File: src/rtl/rtc_defs_pkg.sv
// rtl/rtc_defs_pkg.sv - shared RTC sequencer state and mode encodings
package rtc_defs_pkg;

  typedef enum logic {
    ST_IDLE = 1'b0,
    ST_RUN  = 1'b1
  } estado_t;

  localparam logic MODO_UNICO = 1'b0;
  localparam logic MODO_CONT  = 1'b1;

endpackage

File: src/rtl/contador_rtc_prog.sv
// rtl/contador_rtc_prog.sv - programmable phase timer for the RTC bus-access sequencer
module contador_rtc_prog
  import rtc_defs_pkg::*;
#(
  parameter int WIDTH = 8
) (
  input  logic             clk,
  input  logic             reset,
  input  logic             inicio,
  input  logic             parar,
  input  logic             pausa,
  input  logic             modo,
  input  logic [WIDTH-1:0] tiempo,
  output logic [WIDTH-1:0] cuenta,
  output logic             fin,
  output logic             ocupado
);

  estado_t          r_estado;
  logic [WIDTH-1:0] r_cuenta;
  logic [WIDTH-1:0] r_periodo;
  logic             r_modo;
  logic             r_fin;

  estado_t          w_estado_nxt;
  logic [WIDTH-1:0] w_cuenta_nxt;
  logic             w_fin_nxt;
  logic             w_cargar;
  logic             w_terminal;

  // periodo is never 0 while running, so periodo-1 cannot wrap
  assign w_terminal = (r_cuenta == r_periodo - WIDTH'(1));

  always_comb begin
    w_estado_nxt = r_estado;
    w_cuenta_nxt = r_cuenta;
    w_fin_nxt    = 1'b0;
    w_cargar     = 1'b0;
    if (parar) begin
      w_estado_nxt = ST_IDLE;
      w_cuenta_nxt = '0;
    end else begin
      case (r_estado)
        ST_IDLE: begin
          w_cuenta_nxt = '0;
          if (inicio && (tiempo != '0)) begin
            w_cargar     = 1'b1;
            w_estado_nxt = ST_RUN;
          end
        end
        ST_RUN: begin
          if (!pausa) begin
            if (w_terminal) begin
              w_fin_nxt    = 1'b1;
              w_cuenta_nxt = '0;
              if (r_modo != MODO_CONT) w_estado_nxt = ST_IDLE;
            end else begin
              w_cuenta_nxt = r_cuenta + WIDTH'(1);
            end
          end
        end
        default: w_estado_nxt = ST_IDLE;
      endcase
    end
  end

  always_ff @(posedge clk or negedge reset) begin
    if (!reset) begin
      r_estado  <= ST_IDLE;
      r_cuenta  <= '0;
      r_periodo <= '0;
      r_modo    <= MODO_UNICO;
      r_fin     <= 1'b0;
    end else begin
      r_estado <= w_estado_nxt;
      r_cuenta <= w_cuenta_nxt;
      r_fin    <= w_fin_nxt;
      if (w_cargar) begin
        r_periodo <= tiempo;
        r_modo    <= modo;
      end
    end
  end

  assign cuenta  = r_cuenta;
  assign fin     = r_fin;
  assign ocupado = (r_estado == ST_RUN);

endmodule

File: config.mk
export PLATFORM = asap7
export DESIGN_NAME = contador_rtc_prog
export DESIGN_NICKNAME = d
export VERILOG_FILES = /design/src/rtl/rtc_defs_pkg.sv /design/src/rtl/contador_rtc_prog.sv
export SDC_FILE = /design/constraint.sdc
export NUM_CORES = 1
export LEC_CHECK = 0
export ABC_AREA = 1
export ABC_CLOCK_PERIOD_IN_PS = 1190
export BUFFER_PORTS_ARGS = -buffer_cell BUFx2_ASAP7_75t_R
export CAP_MARGIN = 0
export CORE_MARGIN = 1.5
export CORE_UTILIZATION = 30
export CORNER = WC
export DETAILED_ROUTE_END_ITERATION = 6
export GPL_TIMING_DRIVEN = 0
export REMOVE_ABC_BUFFERS = 1
export SYNTH_ARGS = -nofsm -noshare
export SYNTH_HDL_FRONTEND = slang
export SYNTH_SLANG_ARGS = --single-unit
File: constraint.sdc
# times in ps, capacitances in fF
create_clock -name clk -period 1190 [get_ports clk]
set_input_delay 59.5 -clock clk [delete_from_list [all_inputs] [get_ports clk]]
set_output_delay 59.5 -clock clk [all_outputs]
set_load 0.5 [all_outputs]
==> summary.txt <==
Status
  • Status: finished, final reports clean

Placed design
  • Routability-driven placement congestion ratio: 0.507
  • Cells after DPL: 233
  • Port bufs: 23
  • Detailed Place HPWL: 269 um
  • Dpl ws: 703 ps

Power
  • Clock group share of total power: 12.9%
  • Power per standard cell area: 2470 mW/mm2
  • Sw power: 23.8 uW
  • Sw Share: 42.0%
  • VDD IR max: 0.000525 V
  • Sequential share of power: 42.3%
  • Pint: 32.6 uW
  • Comb pwr share: 44.8%
  • Leak Pwr: 0.212 uW

Clocking
  • PostCTS Resize Cnt: 0
  • CTS root buf: BUFx2
  • CTS Hold Buffers Added: 1
  • Clock sink total: 19
  • Post-CTS Setup Bufs: 0
  • Clock slew at reported path FFs: 50 ps
  • Worst-skew pair later-pin latency: 69 ps
  • CTS tree: done
  • Max clock buf depth: 2
  • TritonCTS Buffers: 3
  • Htree depth: 1

Final layout
  • Most frequent cells in the layout: BUFx2, INVx1, NAND2x1
  • Commonest non-fill, non-tap cell in the layout: BUFx2
  • FF+latch area: 7.20 um2
  • Fill cells: 309
  • Share of cells above drive strength 1: 30.8%
  • P&R area growth vs syn: 21.8%
  • Final #Nets: 197
  • Antenna cells: 0
  • Multi-input gate area: 10.2 um2
  • Layout Cells excl Fill: 238

Floorplan
  • Die Y-Extent: 10.9 um
  • Io pins: 24
  • Die X: 10.9 um
  • Die area: 119 um2
  • Initial Util: 31.5%
  • Cell Rows: 28
  • Core ar.: 59.6 um2

Global routing
  • First-pass GRT wire length: 550 um
  • Tot GR Track Use: 3.53%
  • Pin count of the biggest net entering global routing: 20
  • Vias in the first global route: 1158
  • Grt ovf: 0

Synth
  • Yosys warns: 1
  • Post-Syn Instances: 140
  • Top FF cell, synth: DFFASRHQNx1
  • Async SR Flop Fraction: 100%
  • Unique masters post-synth: 25
  • FF+latch count, synth: 19
  • Mapped Area: 18.8 um2
  • Sequential-to-total area share from yosys stat: 38.3%
  • Post-synthesis area per instance: 0.134 um2

Worst setup path
  • R2r worst-path depth: 9
  • Reg-to-Reg End: ocupado
  • Startpoint types: flip-flop
  • Critical path data arrival time: 528 ps
  • R2R setup slack: 703 ps
  • Reg2reg start: r_periodo[1]
  • Worst EP required: 1231 ps
  • Crit Path Class: flip-flop to flip-flop
  • Critical path fanouts, max: 9
  • Critical Path End Type: flip-flop

STA
  • Final setup vio count: 0
  • Final hold viol count: 0
  • RSZ-0062 raised after global routing: false
  • Tmin final: 487 ps
  • Tightest Pin Transition: 240 ps
  • F_max: 2050 MHz
  • Final worst slack: 703 ps
  • Slew Viols, Final: 0
  • Period utilisation layout: 40.9%
  • WHS: 16.9 ps
  • Clock Skew: 6.61 ps
  • Slew margin rel.: 24.9%
  • Fin Setup TNS: 0 ps

Min path
  • Hold path depth: 2
  • Worst Hold End: r_modo
  • Hold path startpoint: modo
  • Hold Crit Class: primary input to flip-flop

Run
  • Max cap viols: 0

Route
  • Initial DRC Count: 28
  • Number of vias per cell: 5.11
  • # DRC: 0
  • Final wirelength: 328 um
  • Via count: 1217
  • Final ANT Viol Nets: 0
  • Detailed-route wire length per cell: 1.38 um
  • Drt first pass iters: 2
## cell families (layout without fill, tap and decap cells)
kind of cell	count (synthesis)	after routing	share of synthesized area (%)
compound gates	28	28	16.3
xor+xnor	9	9	7.76
buf+inv	25	49	6.90
flops	19	19	38.3
other cells	1	19	0.233
simple gates	58	58	30.5
## worst max-delay path by stage
stage / slack [ps] / from / cells past startpoint / to
floorplan: 738 / r_periodo[1] / 8 / ocupado
global placement: 699 / r_periodo[1] / 9 / ocupado
detailed placement: 703 / r_periodo[1] / 9 / ocupado
CTS: 695 / r_periodo[1] / 9 / ocupado
global route: 679 / r_periodo[1] / 9 / ocupado
finish: 703 / r_periodo[1] / 9 / ocupado
## synth_stat cells (2+ instances only)
library cell  number  area, um2
OA21x2            10       1.02
XOR2x2             7       1.12
AND3x1             3      0.262
BUFx3              2      0.175
AND2x2             6      0.525
NAND2x2            2      0.292
INVx1             20      0.875
NOR2x1            17       1.49
NAND2x1           20       1.75
AO21x1             3      0.262
NAND3x1            5      0.802
DFFASRHQNx1       19       7.20
OAI21x1            9       1.05
AOI21x1            5      0.583
OR4x1              2      0.204
## cell type report
class                      count  share of cell area [%]
tie                           19                    3.63
clock buffer                   4                    1.27
sequential                    19                    31.5
inverter                      21                    4.08
timing repair buffer          24                    7.64
multi-input combinational     95                    44.8
tap                           56                    7.13
## layer usage
| metal | share of wire (%) | vias up | wire (um) | global-route usage [%] |
|---|---|---|---|---|
| M1 | - | 501 | - | - |
| M2 | 44 | 657 | 143 | 7.87 |
| M3 | 46 | 42 | 151 | 6.68 |
| M4 | 6.1 | 17 | 20 | 1.40 |
| M5 | 4.0 | 0 | 13 | 1.27 |
| M6 | 0 | 0 | 0 | 0 |
| M7 | 0 | - | 0 | 0 |
## stage by stage
stage | cell area (um2) | util [%] | power, uW
3_3_place_gp | 22.5 | 37.8 | 49.9
3_5_place_dp | 22.5 | 37.8 | 50.0
6_report | 22.9 | 38.4 | 56.6
5_1_grt | 22.9 | 38.4 | 59.3
2_1_floorplan | 19.2 | - | 45.9
4_1_cts | 22.9 | 38.4 | 57.3
## power by group through the flow
stage               registers [uW]  logic (uW)  clock network (uW)
floorplan                     23.6        22.4                   0
global placement              24.6        25.3                   0
detailed placement            24.5        25.5                   0
CTS                           24.1        25.6                7.53
global route                  24.6        27.0                7.81
finish                        24.0        25.4                7.30
## worst max-delay path: stages, from the launching register on
cell,delay [ps]
DFFASRHQNx1,151
NAND2x2,51
NOR2x1,35
NAND2x1,27
NAND3x1,21
NAND2x1,25
NOR2x1,19
NAND2x1,31
OAI21x1,61
NAND2x1,36
## registers in the layout, summed over array words and instances, names as in the netlist
signal and count:
cuenta 8, r_periodo 8, fin 1, ocupado 1
r_modo 1
Power figures use the tool's default switching activity.
